$ cat src/rtl/elastic_context_controller_pkg.sv
// Shared types and constants for the elastic ALU context sequencer.
// Holds the controller state encoding, ALU opcode values and default widths.
package elastic_context_controller_pkg;

    localparam int DEF_DATA_WIDTH           = 32;
    localparam int DEF_OPERATION_BIT_LENGTH = 4;
    localparam int DEF_CONTEXT_DEPTH        = 8;
    localparam int DEF_CONTEXT_ADDR_WIDTH   = 3;
    localparam int DEF_ITER_WIDTH           = 16;

    typedef enum logic [1:0] {
        ST_IDLE = 2'd0,
        ST_RUN  = 2'd1,
        ST_DONE = 2'd2
    } ctrl_state_t;

    localparam logic [3:0] OP_NOP    = 4'd0;
    localparam logic [3:0] OP_ADD    = 4'd1;
    localparam logic [3:0] OP_SUB    = 4'd2;
    localparam logic [3:0] OP_MUL    = 4'd3;
    localparam logic [3:0] OP_DIV    = 4'd4;
    localparam logic [3:0] OP_CONST  = 4'd5;
    localparam logic [3:0] OP_LOAD   = 4'd6;
    localparam logic [3:0] OP_OUTPUT = 4'd7;
    localparam logic [3:0] OP_ROUTE  = 4'd8;

endpackage

$ cat src/rtl/elastic_context_controller_context_memory.sv
// Context store: one write port, one combinational read port with write-first bypass.
// Every entry clears to {nop, 0} on reset.
module context_memory
    import elastic_context_controller_pkg::*;
#(
    parameter int DATA_WIDTH           = DEF_DATA_WIDTH,
    parameter int OPERATION_BIT_LENGTH = DEF_OPERATION_BIT_LENGTH,
    parameter int CONTEXT_DEPTH        = DEF_CONTEXT_DEPTH,
    parameter int CONTEXT_ADDR_WIDTH   = DEF_CONTEXT_ADDR_WIDTH
) (
    input  logic                            clk,
    input  logic                            reset,
    input  logic                            write_enable,
    input  logic [CONTEXT_ADDR_WIDTH-1:0]   write_address,
    input  logic [OPERATION_BIT_LENGTH-1:0] write_op,
    input  logic [DATA_WIDTH-1:0]           write_const,
    input  logic [CONTEXT_ADDR_WIDTH-1:0]   read_address,
    output logic [OPERATION_BIT_LENGTH-1:0] read_op,
    output logic [DATA_WIDTH-1:0]           read_const
);

    logic [OPERATION_BIT_LENGTH-1:0] op_mem    [CONTEXT_DEPTH];
    logic [DATA_WIDTH-1:0]           const_mem [CONTEXT_DEPTH];

    always_ff @(posedge clk or posedge reset) begin
        if (reset) begin
            for (int i = 0; i < CONTEXT_DEPTH; i++) begin
                op_mem[i]    <= '0;
                const_mem[i] <= '0;
            end
        end else if (write_enable) begin
            op_mem[write_address]    <= write_op;
            const_mem[write_address] <= write_const;
        end
    end

    // Same-cycle write to the read address is forwarded so a start can see it.
    always_comb begin
        read_op    = op_mem[read_address];
        read_const = const_mem[read_address];
        if (write_enable && (write_address == read_address)) begin
            read_op    = write_op;
            read_const = write_const;
        end
    end

endmodule

$ cat src/rtl/elastic_context_controller.sv
// Per-PE context sequencer: steps one elastic ALU through a programmed list of
// (op, const) contexts, advancing on each ALU switch_context pulse.
module elastic_context_controller
    import elastic_context_controller_pkg::*;
#(
    parameter int DATA_WIDTH           = DEF_DATA_WIDTH,
    parameter int OPERATION_BIT_LENGTH = DEF_OPERATION_BIT_LENGTH,
    parameter int CONTEXT_DEPTH        = DEF_CONTEXT_DEPTH,
    parameter int CONTEXT_ADDR_WIDTH   = DEF_CONTEXT_ADDR_WIDTH,
    parameter int ITER_WIDTH           = DEF_ITER_WIDTH
) (
    input  logic                            clk,
    input  logic                            reset,
    input  logic                            config_write,
    input  logic [CONTEXT_ADDR_WIDTH-1:0]   config_address,
    input  logic [OPERATION_BIT_LENGTH-1:0] config_op,
    input  logic [DATA_WIDTH-1:0]           config_const,
    input  logic [CONTEXT_ADDR_WIDTH-1:0]   last_context,
    input  logic [ITER_WIDTH-1:0]           iteration_count,
    input  logic                            start,
    input  logic                            abort,
    input  logic                            switch_context,
    output logic [OPERATION_BIT_LENGTH-1:0] op,
    output logic [DATA_WIDTH-1:0]           const_data,
    output logic                            start_exec,
    output logic [CONTEXT_ADDR_WIDTH-1:0]   context_index,
    output logic                            busy,
    output logic                            done,
    output ctrl_state_t                     state_dbg
);

    // ALU handshake: start_exec is a one-cycle pulse after an accepted start;
    // each single-cycle switch_context means the presented context has finished
    // and the next one is presented on the following cycle with no bubble.

    ctrl_state_t                     state, state_n;
    logic [CONTEXT_ADDR_WIDTH-1:0]   index_n, last_q, last_n;
    logic [ITER_WIDTH-1:0]           remaining_q, remaining_n;
    logic [OPERATION_BIT_LENGTH-1:0] op_n, read_op;
    logic [DATA_WIDTH-1:0]           const_n, read_const;
    logic                            start_exec_n, load_entry, mem_write;

    assign mem_write = config_write && (state != ST_RUN);
    assign state_dbg = state;

    context_memory #(
        .DATA_WIDTH           (DATA_WIDTH),
        .OPERATION_BIT_LENGTH (OPERATION_BIT_LENGTH),
        .CONTEXT_DEPTH        (CONTEXT_DEPTH),
        .CONTEXT_ADDR_WIDTH   (CONTEXT_ADDR_WIDTH)
    ) u_context_memory (
        .clk           (clk),
        .reset         (reset),
        .write_enable  (mem_write),
        .write_address (config_address),
        .write_op      (config_op),
        .write_const   (config_const),
        .read_address  (index_n),
        .read_op       (read_op),
        .read_const    (read_const)
    );

    always_comb begin
        state_n      = state;
        index_n      = context_index;
        last_n       = last_q;
        remaining_n  = remaining_q;
        start_exec_n = 1'b0;
        load_entry   = 1'b0;
        op_n         = op;
        const_n      = const_data;
        if (abort) begin
            state_n = ST_IDLE;
            index_n = '0;
            op_n    = OP_NOP;
            const_n = '0;
        end else begin
            case (state)
                ST_IDLE, ST_DONE: begin
                    if (start) begin
                        state_n      = ST_RUN;
                        last_n       = last_context;
                        remaining_n  = iteration_count;
                        index_n      = '0;
                        start_exec_n = 1'b1;
                        load_entry   = 1'b1;
                    end
                end
                ST_RUN: begin
                    if (switch_context) begin
                        if (context_index != last_q) begin
                            index_n    = context_index + CONTEXT_ADDR_WIDTH'(1);
                            load_entry = 1'b1;
                        end else if (remaining_q != ITER_WIDTH'(1)) begin
                            // remaining == 0 is infinite mode and never decrements.
                            if (remaining_q != '0)
                                remaining_n = remaining_q - ITER_WIDTH'(1);
                            index_n    = '0;
                            load_entry = 1'b1;
                        end else begin
                            state_n = ST_DONE;
                            op_n    = OP_NOP;
                            const_n = '0;
                        end
                    end
                end
                default: begin
                    state_n = ST_IDLE;
                    index_n = '0;
                    op_n    = OP_NOP;
                    const_n = '0;
                end
            endcase
            if (load_entry) begin
                op_n    = read_op;
                const_n = read_const;
            end
        end
    end

    always_ff @(posedge clk or posedge reset) begin
        if (reset) begin
            state         <= ST_IDLE;
            context_index <= '0;
            last_q        <= '0;
            remaining_q   <= '0;
            op            <= '0;
            const_data    <= '0;
            start_exec    <= 1'b0;
            busy          <= 1'b0;
            done          <= 1'b0;
        end else begin
            state         <= state_n;
            context_index <= index_n;
            last_q        <= last_n;
            remaining_q   <= remaining_n;
            op            <= op_n;
            const_data    <= const_n;
            start_exec    <= start_exec_n;
            busy          <= (state_n == ST_RUN);
            done          <= (state_n == ST_DONE);
        end
    end

endmodule

$ cat config.mk
export PLATFORM = asap7
export DESIGN_NAME = elastic_context_controller
export DESIGN_NICKNAME = d
export VERILOG_FILES = /design/src/rtl/elastic_context_controller_pkg.sv /design/src/rtl/elastic_context_controller_context_memory.sv /design/src/rtl/elastic_context_controller.sv
export SDC_FILE = /design/constraint.sdc
export NUM_CORES = 1
export LEC_CHECK = 0
export ABC_AREA = 0
export BUFFER_PORTS_ARGS = -buffer_cell BUFx2_ASAP7_75t_R
export CORE_AREA = 2 2 33.4 30.5
export CORNER = WC
export DETAILED_ROUTE_END_ITERATION = 8
export DIE_AREA = 0 0 35.4 32.5
export HOLD_SLACK_MARGIN = 12.0
export PLACE_DENSITY = 0.44
export SYNTH_ARGS = -nofsm -noshare
export SYNTH_HDL_FRONTEND = slang
export SYNTH_SLANG_ARGS = --single-unit
$ cat constraint.sdc
# times in ps, capacitances in fF
create_clock -name clk -period 2900 [get_ports clk]
set_input_delay 145 -clock clk [delete_from_list [all_inputs] [get_ports clk]]
set_output_delay 145 -clock clk [all_outputs]
set_load 1 [all_outputs]
==> results.yml, run 1 <==
synthesis:
  ys_seq_elements: 349
  synth_cell_types: 38
  yosys_most_used_dff: "DFFASRHQNx1"
  synth_comb_area_leader: "compound AO/OA/AOI/OAI gates"
  async_flop_share_pct: 100.0
  ys.warnings.count: 1
  yosys.area_share.simple_pct: 19.57
  synthXorXnorAreaFrac_pct: 0.4928
  synth-compound-area-share_pct: 24.17
  synthAdderAreaFrac_pct: 0
  syn_inst: 1702
  syn_area_per_cell_um2: 0.1547
  yosysSeqAreaShare_pct: 50.24
  synth_area_um2: 263.3
critical_path:
  crit_top_cell: "OR4x1"
  required_ps: 2994
  cp.arrival_ps: 1050
  slowest_stage: "BUFx2"
  crit_fanout: 21
  end_kind: "register"
  cpLargestDelayFamily: "simple AND/OR/NAND/NOR gates"
  crit_chain: "XOR2x1 -> OR4x1 -> AO32x1 -> NAND3x1 -> XNOR2x2 -> OR4x1 -> NOR3x1 -> BUFx2 -> AO222x2"
  critPathBufInv: 1
  max_stage_delay_ps: 143
  crit_type: "reg -> reg"
  start_kind: "register"
clock_tree:
  cts_htree_levels: 1
  ctsHoldBuffers: 0
  path_clk_slew_ps: 24
  cts_buffers: 22
  cts_tree: "built"
  cts_root_buf: "BUFx8"
  cts_sinks: 349
  clk_latency_ps: 137
  clk_path_buf_depth: 3
  cts_setup_buffers: 0
  cts_resized: 0
timing:
  timing.slew.headroom_pct: 20.35
  report.final.slew_viol_count: 0
  totalNegativeSetupSlack_ps: 0
  hold_viol_final: 0
  min_period_ps: 955.5
  whs_ps: 37.03
  max_freq_mhz: 1047
  rsz0062_at_grt: "no"
  finalCritPeriodShare_pct: 32.95
  finalSetupViolCount: 0
  skew_ps: 16.14
  max_slew.worst_pin.slew_ps: 254.9
floorplanning:
  rows: 104
  core_region_area_um2: 879.5
  start_util_pct: 29.94
  num_io_pins: 108
  die_area_um2: 1151
  die_w_um: 35.40
  die_y_um: 32.50
grt:
  grtUsagem3_pct: 12.60
  use_m4_pct: 1.390
  use_m2_pct: 17.11
  busiest_layer: "M2"
  grt_max_degree: 73
  gr-total-overflow: 0
  grt_use_total_pct: 6.614
  grt_pass1_wl_um: 9725
  grt_pass1_vias: 15600
placed_design:
  place_congestion: 0.5338
  io_buffers: 107
  dp_hpwl_um: 3768
finish:
  diodes: 0
  drive_gt1_share_pct: 31.57
  syn_to_final_growth_pct: 11.82
  final_cell_mix: "444 x NAND2x1, 349 x DFFASRHQNx1, 349 x TIEHIx1, 304 x OA21x2, 120 x BUFx2"
  final_common_cell: "NAND2x1"
  nets: 2127
outcome:
  status: "finished, final reports clean"
pwr:
  power_leakage_nw: 2654
  vdd_drop_max_uv: 499.5
  powerDensity_nw_per_um2: 1141
routing:
  finalWirelength_um: 6575
  via_count: 17640
  drtAntennaViolNets: 0
  drc: 0
  drt-initial-drc-count: 505
  viasPerCell: 7.540
  drt_first_pass_iters: 4
  wl_per_cell_um: 2.811
flow_run:
  drv_cap: 0
min_path:
  holdCritPathClass: "in -> reg"
[cell usage after synthesis (6+ instances only)]
library cell	instances	area, um2
AO32x1	7	0.8165
AO21x1	25	2.187
AOI21x1	80	9.331
OR4x1	8	0.8165
OR3x1	9	0.7873
NAND2x1	444	38.84
AND3x1	16	1.400
BUFx2	145	10.57
DFFASRHQNx1	349	132.3
AO221x1	47	6.853
AND4x1	6	0.6124
OA21x2	304	31.03
AO222x2	26	4.549
INVx1	58	2.537
AND2x2	89	7.786
AO33x2	36	5.249
[worst register-to-register path, delay by kind of cell, from the launching register on]
family                    cells  stage delay [ps]
AOI/OAI and AO/OA             2              134
xor gates and xnor gates      2              144
buffers and inverters         1              144
DFF                           1              127
and+or+nand+nor               4              367
[per-layer routing]
metal | part of all wire (%) | wire length, um
M2 | 45 | 2946
M6 | 0 | 0
M5 | 2.7 | 177
M4 | 6.5 | 427
M7 | 0 | 0
M3 | 46 | 3023
[flip-flops by register name, indices dropped and copies added, names as in the netlist]
register                    flops
const_data                     32
context_index                   3
done                            1
last_q                          3
op                              4
remaining_q                    16
start_exec                      1
state_dbg                       1
u_context_memory.const_mem    256
u_context_memory.op_mem        32
[cell families after synthesis]
family	count (synthesis)
compound gates	549
xor+xnor	8
buf+inv	211
flops	349
other cells	1
simple gates	584
[power breakdown]
part | total [mW] | internal, mW | leakage [nW] | switching, mW
Combinational | 0.0859 | 0.0485 | 1540 | 0.0359
Sequential | 0.161 | 0.139 | 927 | 0.0211
Clock | 0.0887 | 0.0473 | 186 | 0.0412
Total | 0.336 | 0.235 | 2650 | 0.0982
[cell type report]
cell class | instances | area, um2
multi-input cells | 1141 | 116.5
clock inverters | 9 | 0.9477
flip-flops and latches | 349 | 132.3
well taps | 261 | 7.611
repair buffers | 141 | 11.01
inverters | 59 | 2.683
tie cells | 349 | 15.27
clock buffers | 30 | 8.150
fillers | 4165 | 585.0
[per-stage QoR]
step | instances | area (um2) | setup slack, ps | util, % | total power, mW
3_3_place_gp | 2300 | 285.3 | 1951 | 32.45 | 0.2492
6_report | 2339 | 294.4 | 1944 | 33.48 | 0.3360
4_1_cts | 2339 | 294.4 | 1937 | 33.48 | 0.3392
5_1_grt | 2339 | 294.4 | 1912 | 33.48 | 0.3488
3_5_place_dp | 2300 | 285.3 | 1950 | 32.45 | 0.2494
2_1_floorplan | 2050 | 278.6 | 1049 | - | 0.2397
[final timing paths]
check | slack [ps] | end | startpoint | depth (start not counted)
max | 1944 | const_data[15] | context_index[0] | 9
min | 37 | remaining_q[4] | iteration_count[4] | 3
max reg2reg | 1944 | const_data[15] | context_index[0] | 9
min reg2reg | 84 | remaining_q[13] | remaining_q[13] | 1
max in group asynchronous | 2471 | u_context_memory.const_mem[245] | reset | 4
min in group asynchronous | 54 | u_context_memory.const_mem[228] | reset | 2
Note: power is estimated with default switching activity, not from simulation.
==> run 2: changes to the inputs <==
==> constraint.sdc (replaced) <==
# times in ps, capacitances in fF
create_clock -name clk -period 920 [get_ports clk]
set_input_delay 46 -clock clk [delete_from_list [all_inputs] [get_ports clk]]
set_output_delay 46 -clock clk [all_outputs]
set_load 1 [all_outputs]
==> run 2 against run 1 <==
Sequential share of layout area is 2.1 points lower; design area is 4.9% higher; global-route usage is 0.34 points higher; critical endpoint is now const_data[14]; largest power group unchanged.
==> results.yml, run 2 (same netlist as run 1, synthesis figures left out) <==
outcome:
  status: "finished, final reports clean"
grt:
  gr-total-overflow: 0
  grt_use_total_pct: 6.951
  grt_pass1_vias: 16890
  grt_pass1_wl_um: 10250
  grt_max_degree: 78
clock_tree:
  clk_path_buf_depth: 3
  cts_buffers: 23
  path_clk_slew_ps: 25
  cts_resized: 0
  cts_tree: "built"
  cts_sinks: 349
  clk_latency_ps: 139
  cts_root_buf: "BUFx8"
  cts_htree_levels: 1
  cts_setup_buffers: 0
routing:
  m2Wirelength_um: 3052
  via_count: 18670
  finalWirelength_um: 6890
  viasPerCell: 7.393
  wl_m4_um: 396
  dr.max_layer_used: "M5"
  wl_per_cell_um: 2.729
  drt_first_pass_iters: 4
  drtAntennaViolNets: 0
  drt-initial-drc-count: 488
  route.m3.wl_um: 3311
  drc: 0
floorplanning:
  start_util_pct: 29.94
  die_area_um2: 1151
  num_io_pins: 108
  die_w_um: 35.40
  die_y_um: 32.50
  rows: 104
  core_region_area_um2: 879.5
finish:
  stdcell_area_um2: 308.8
  nets: 2315
  final_common_cell: "NAND2x1"
  largest_reg_flops: 256
  final_cell_mix: "444 x NAND2x1, 349 x DFFASRHQNx1, 349 x TIEHIx1, 305 x BUFx2, 304 x OA21x2"
  final_cells: 2525
  top_regs: "u_context_memory.const_mem: 256 flops, const_data: 32 flops, u_context_memory.op_mem: 32 flops"
  syn_to_final_growth_pct: 17.28
  regMostFlops: "u_context_memory.const_mem"
  diodes: 0
  drive_gt1_share_pct: 37.19
pwr:
  pwr-share-seq_pct: 47.3
  intPower_uw: 756.4
  swShare_pct: 29.21
  p_sw_uw: 313.3
  power_leakage_nw: 2880
  powerDensity_nw_per_um2: 3473
  clkPwrFrac_pct: 26.2
  p_comb_share_pct: 26.5
  vdd_drop_max_uv: 1237
placed_design:
  dpl_cell_area_um2: 287.0
  dp_hpwl_um: 3965
  io_buffers: 107
  pre_cts_ws_ps: 107.0
  place_congestion: 0.5349
  place_inst: 2312
timing:
  whs_ps: 16.26
  totalNegativeSetupSlack_ps: 0
  finalCritPeriodShare_pct: 90.88
  skew_ps: 17.80
  timing.slew.headroom_pct: 13.71
  setup_ws_ps: 83.92
  max_freq_mhz: 1196
  finalSetupViolCount: 0
  max_slew.worst_pin.slew_ps: 276.1
  hold_viol_final: 0
  min_period_ps: 836.1
  report.final.slew_viol_count: 0
  rsz0062_at_grt: "no"
critical_path:
  end_kind: "register"
  start_kind: "register"
  crit_type: "reg -> reg"
  required_ps: 1037
  cp.arrival_ps: 953
  crit_fanout: 43
flow_run:
  drv_cap: 0
min_path:
  holdCritPathClass: "in -> reg"
## run 2: changes by cell type in the layout (fill, tap and decap cells not counted), sizes merged
cell  previous run  this run
BUF            171       362
INV             67        62
## run 2: per-layer routing
metal	GRT usage, %	up-vias
M1	-	6581
M6	0	0
M3	13.98	683
M5	0.8698	0
M7	0	-
M2	17.52	11300
M4	1.371	100
## run 2: final timing paths
check                                 startpoint                        endpoint  slack (ps)  cells after the start
worst max-delay path            context_index[0]                  const_data[14]          84                     10
worst min-delay path            config_const[26]  u_context_memory.const_mem[58]          16                      4
worst max register to register  context_index[0]                  const_data[14]          84                     10
worst min register to register    remaining_q[5]                  remaining_q[5]          96                      1
max in group asynchronous                  reset  u_context_memory.const_mem[22]         691                      6
min in group asynchronous                  reset  u_context_memory.const_mem[11]          26                      5
## run 2: cell type report
class	count	area (um2)
fill	4336	570.6
multi-input combinational	1141	116.5
clock inverter	4	0.5395
tap	261	7.611
sequential	349	132.3
clock buffer	34	8.544
inverter	59	2.712
tie	349	15.27
timing repair buffer	328	25.38
## run 2: worst max-delay path, stage by stage (launching register included)
cell,delay [ps]
DFFASRHQNx1,126
XOR2x1,54
OR4x1,62
AO32x1,52
NAND3x1,48
BUFx5,104
BUFx5,127
NAND2x1,25
AO33x2,65
AO221x1,47
AO222x2,62
## run 2: through the flow
step                      utilization [%]  total power [mW]
final                               35.12             1.073
after global routing                35.12             1.113
after CTS                           35.07             1.080
after detailed placement            32.63            0.7828
after global placement              32.63            0.7822
after floorplan                         -            0.7455
## run 2: repair_timing
item,CTS,global route
endpoints found under the hold margin,403,22
hold buffers,169,6
endpoints found under the setup margin,0,0
## run 2: power by group through the flow
| stage | Combinational, mW | Sequential, mW | Clock [mW] |
|---|---|---|---|
| after floorplan | 0.236 | 0.510 | 0 |
| after global placement | 0.268 | 0.514 | 0 |
| after detailed placement | 0.270 | 0.513 | 0 |
| after CTS | 0.286 | 0.508 | 0.287 |
| after global routing | 0.302 | 0.513 | 0.298 |
| final | 0.285 | 0.507 | 0.281 |
==> run 3: changes to the inputs <==
--- a/config.mk
+++ b/config.mk
@@ -7,12 +7,13 @@
 export LEC_CHECK = 0
 export ABC_AREA = 0
 export BUFFER_PORTS_ARGS = -buffer_cell BUFx2_ASAP7_75t_R
-export CORE_AREA = 2 2 33.4 30.5
+export CORE_AREA = 1 1 32.4 29.5
 export CORNER = WC
 export DETAILED_ROUTE_END_ITERATION = 8
-export DIE_AREA = 0 0 35.4 32.5
+export DIE_AREA = 0 0 33.4 30.5
 export HOLD_SLACK_MARGIN = 12.0
 export PLACE_DENSITY = 0.44
+export RECOVER_POWER = 50
 export SYNTH_ARGS = -nofsm -noshare
 export SYNTH_HDL_FRONTEND = slang
 export SYNTH_SLANG_ARGS = --single-unit
==> run 3 against run 2 <==
The run now ends with max-slew violations unresolved; clock power barely moved; count of clock-buffer cells in the layout fell by 4; critical endpoint is now const_data[10]; first-iteration DRC count rose by 5.5%; die area fell by 11%; register-to-register slack improved by 7 ps; via count fell by 0.79%; final cell count fell by 0.71%; sequential share of layout area rose by 0.27 points; combinational power fell by 1%; worst hold slack improved by 3.6 ps; maximum frequency rose by 0.80%.
==> results.yml, run 3 (same netlist as run 1, synthesis figures left out) <==
outcome:
  status: "finished with violations"
  violations: "max-slew violations"
grt:
  grt_pass1_wl_um: 10020
  grt_pass1_vias: 16840
  grt_use_total_pct: 7.775
  gr-total-overflow: 0
  grt_max_degree: 87
placed_design:
  place_congestion: 0.5354
  dpl_cell_area_um2: 286.7
  io_buffers: 107
  dp_hpwl_um: 3790
routing:
  wl_per_cell_um: 2.669
  drt-initial-drc-count: 515
  via_count: 18520
  m2Wirelength_um: 2991
  route.m3.wl_um: 3169
  viasPerCell: 7.387
  drtAntennaViolNets: 0
  drt_first_pass_iters: 4
  wl_m4_um: 394
  finalWirelength_um: 6690
  drc: 0
finish:
  stdcell_area_um2: 306.9
  nets: 2292
  num-fill-cells: 4380
  final_common_cell: "NAND2x1"
  diodes: 0
  drive_gt1_share_pct: 36.54
  top_regs: "u_context_memory.const_mem: 256 flops, const_data: 32 flops, u_context_memory.op_mem: 32 flops"
  regMostFlops: "u_context_memory.const_mem"
  syn_to_final_growth_pct: 16.55
  seq_area_um2: 132.3
  final_cell_mix: "444 x NAND2x1, 349 x DFFASRHQNx1, 349 x TIEHIx1, 304 x OA21x2, 278 x BUFx2"
  largest_reg_flops: 256
  multi_input_area_um2: 116.5
clock_tree:
  cts_setup_buffers: 0
  cts_root_buf: "BUFx8"
  cts_tree: "built"
  cts_buffers: 23
  cts_sinks: 349
  clk_path_buf_depth: 3
  clk_latency_ps: 135
  path_clk_slew_ps: 24
  cts_htree_levels: 1
  ctsHoldBuffers: 152
pwr:
  swShare_pct: 29.72
  pwr-share-seq_pct: 47.4
  powerDensity_nw_per_um2: 3493
  vdd_drop_max_uv: 1190
  intPower_uw: 750.4
  clkPwrFrac_pct: 26.4
  power_leakage_nw: 2852
  p_sw_uw: 318.6
  p_comb_share_pct: 26.2
timing:
  max_freq_mhz: 1206
  hold_viol_final: 0
  whs_ps: 19.81
  timing.slew.headroom_pct: -97.81
  rsz0062_at_grt: "no"
  totalNegativeSetupSlack_ps: 0
  skew_ps: 14.46
  finalSetupViolCount: 0
  finalCritPeriodShare_pct: 90.15
  min_period_ps: 829.4
  report.final.slew_viol_count: 327
  max_slew.worst_pin.slew_ps: 633.0
critical_path:
  rr_startpoint: "state_dbg[0]"
  crit_fanout: 47
  start_kind: "register"
  cp.arrival_ps: 924
  end_kind: "register"
  crit_start: "state_dbg[0]"
  crit_type: "reg -> reg"
  required_ps: 1015
floorplanning:
  die_area_um2: 1019
  core_region_area_um2: 889.5
  num_io_pins: 108
  start_util_pct: 29.61
  die_y_um: 30.50
  rows: 105
  die_w_um: 33.40
flow_run:
  drv_cap: 0
min_path:
  holdCritPathClass: "in -> reg"
  hp-start: "config_const[8]"
## run 3: cell count changes in the layout (fill, tap and decap cells not counted)
| cell | previous run | this run |
|---|---|---|
| BUFx2 | 305 | 278 |
| BUFx3 | 4 | 9 |
| INVx4 | 1 | 5 |
| BUFx6f | 14 | 11 |
| INVx5 | 0 | 3 |
| INVx1 | 56 | 58 |
| BUFx10 | 3 | 2 |
| BUFx8 | 7 | 6 |
| CKINVDCx5p33 | 1 | 0 |
| INVx2 | 1 | 0 |
## run 3: path summary, 6_finish.rpt
kind	cells past startpoint	slack, ps	to
max	10	91	const_data[10]
max reg2reg	10	91	const_data[10]
min in group asynchronous	5	106	u_context_memory.const_mem[78]
min	4	20	u_context_memory.const_mem[40]
max in group asynchronous	5	556	u_context_memory.const_mem[98]
min reg2reg	1	97	remaining_q[5]
## run 3: critical path: stages (launching register included)
cell and delay, ps:
DFFASRHQNx1 118, INVx1 66, OA211x2 77, AO32x1 53, NAND3x1 83, INVx4 108
BUFx5 101, AND2x2 46, AOI21x1 17, AO221x1 49, AO222x2 38
## run 3: power groups by stage
stage,Clock (mW),Sequential [mW],Combinational (mW)
detailed placement,0,0.513,0.268
global route,0.300,0.514,0.298
finish,0.283,0.508,0.281
CTS,0.289,0.508,0.283
floorplan,0,0.510,0.236
global placement,0,0.514,0.267
## run 3: stage by stage
step                      power, mW  utilization [%]  worst slack [ps]  instances
after CTS                     1.079            34.50             107.5       2503
after global placement       0.7812            32.23             129.9       2310
after global routing          1.112            34.51             57.60       2507
after floorplan              0.7455                -             34.28       2050
final                         1.072            34.51             90.59       2507
after detailed placement     0.7817            32.23             122.2       2310
## run 3: layout make-up
class / instances / share of cell area, %
Timing Repair Buffer: 305 / 7.677
Inverter: 59 / 0.8551
Tie cell: 349 / 4.974
Clock inverter: 11 / 0.3230
Clock buffer: 30 / 2.613
Tap cell: 263 / 2.499
Multi-Input combinational cell: 1141 / 37.95
Sequential cell: 349 / 43.11
## run 3: metal layers
layer	global-route usage [%]	part of all wire, %	up-vias
M6	0	0	0
M3	15.47	47	791
M7	0	0	-
M5	1.040	2.0	0
M4	1.374	5.9	104
M2	20.04	45	11090
M1	-	-	6538
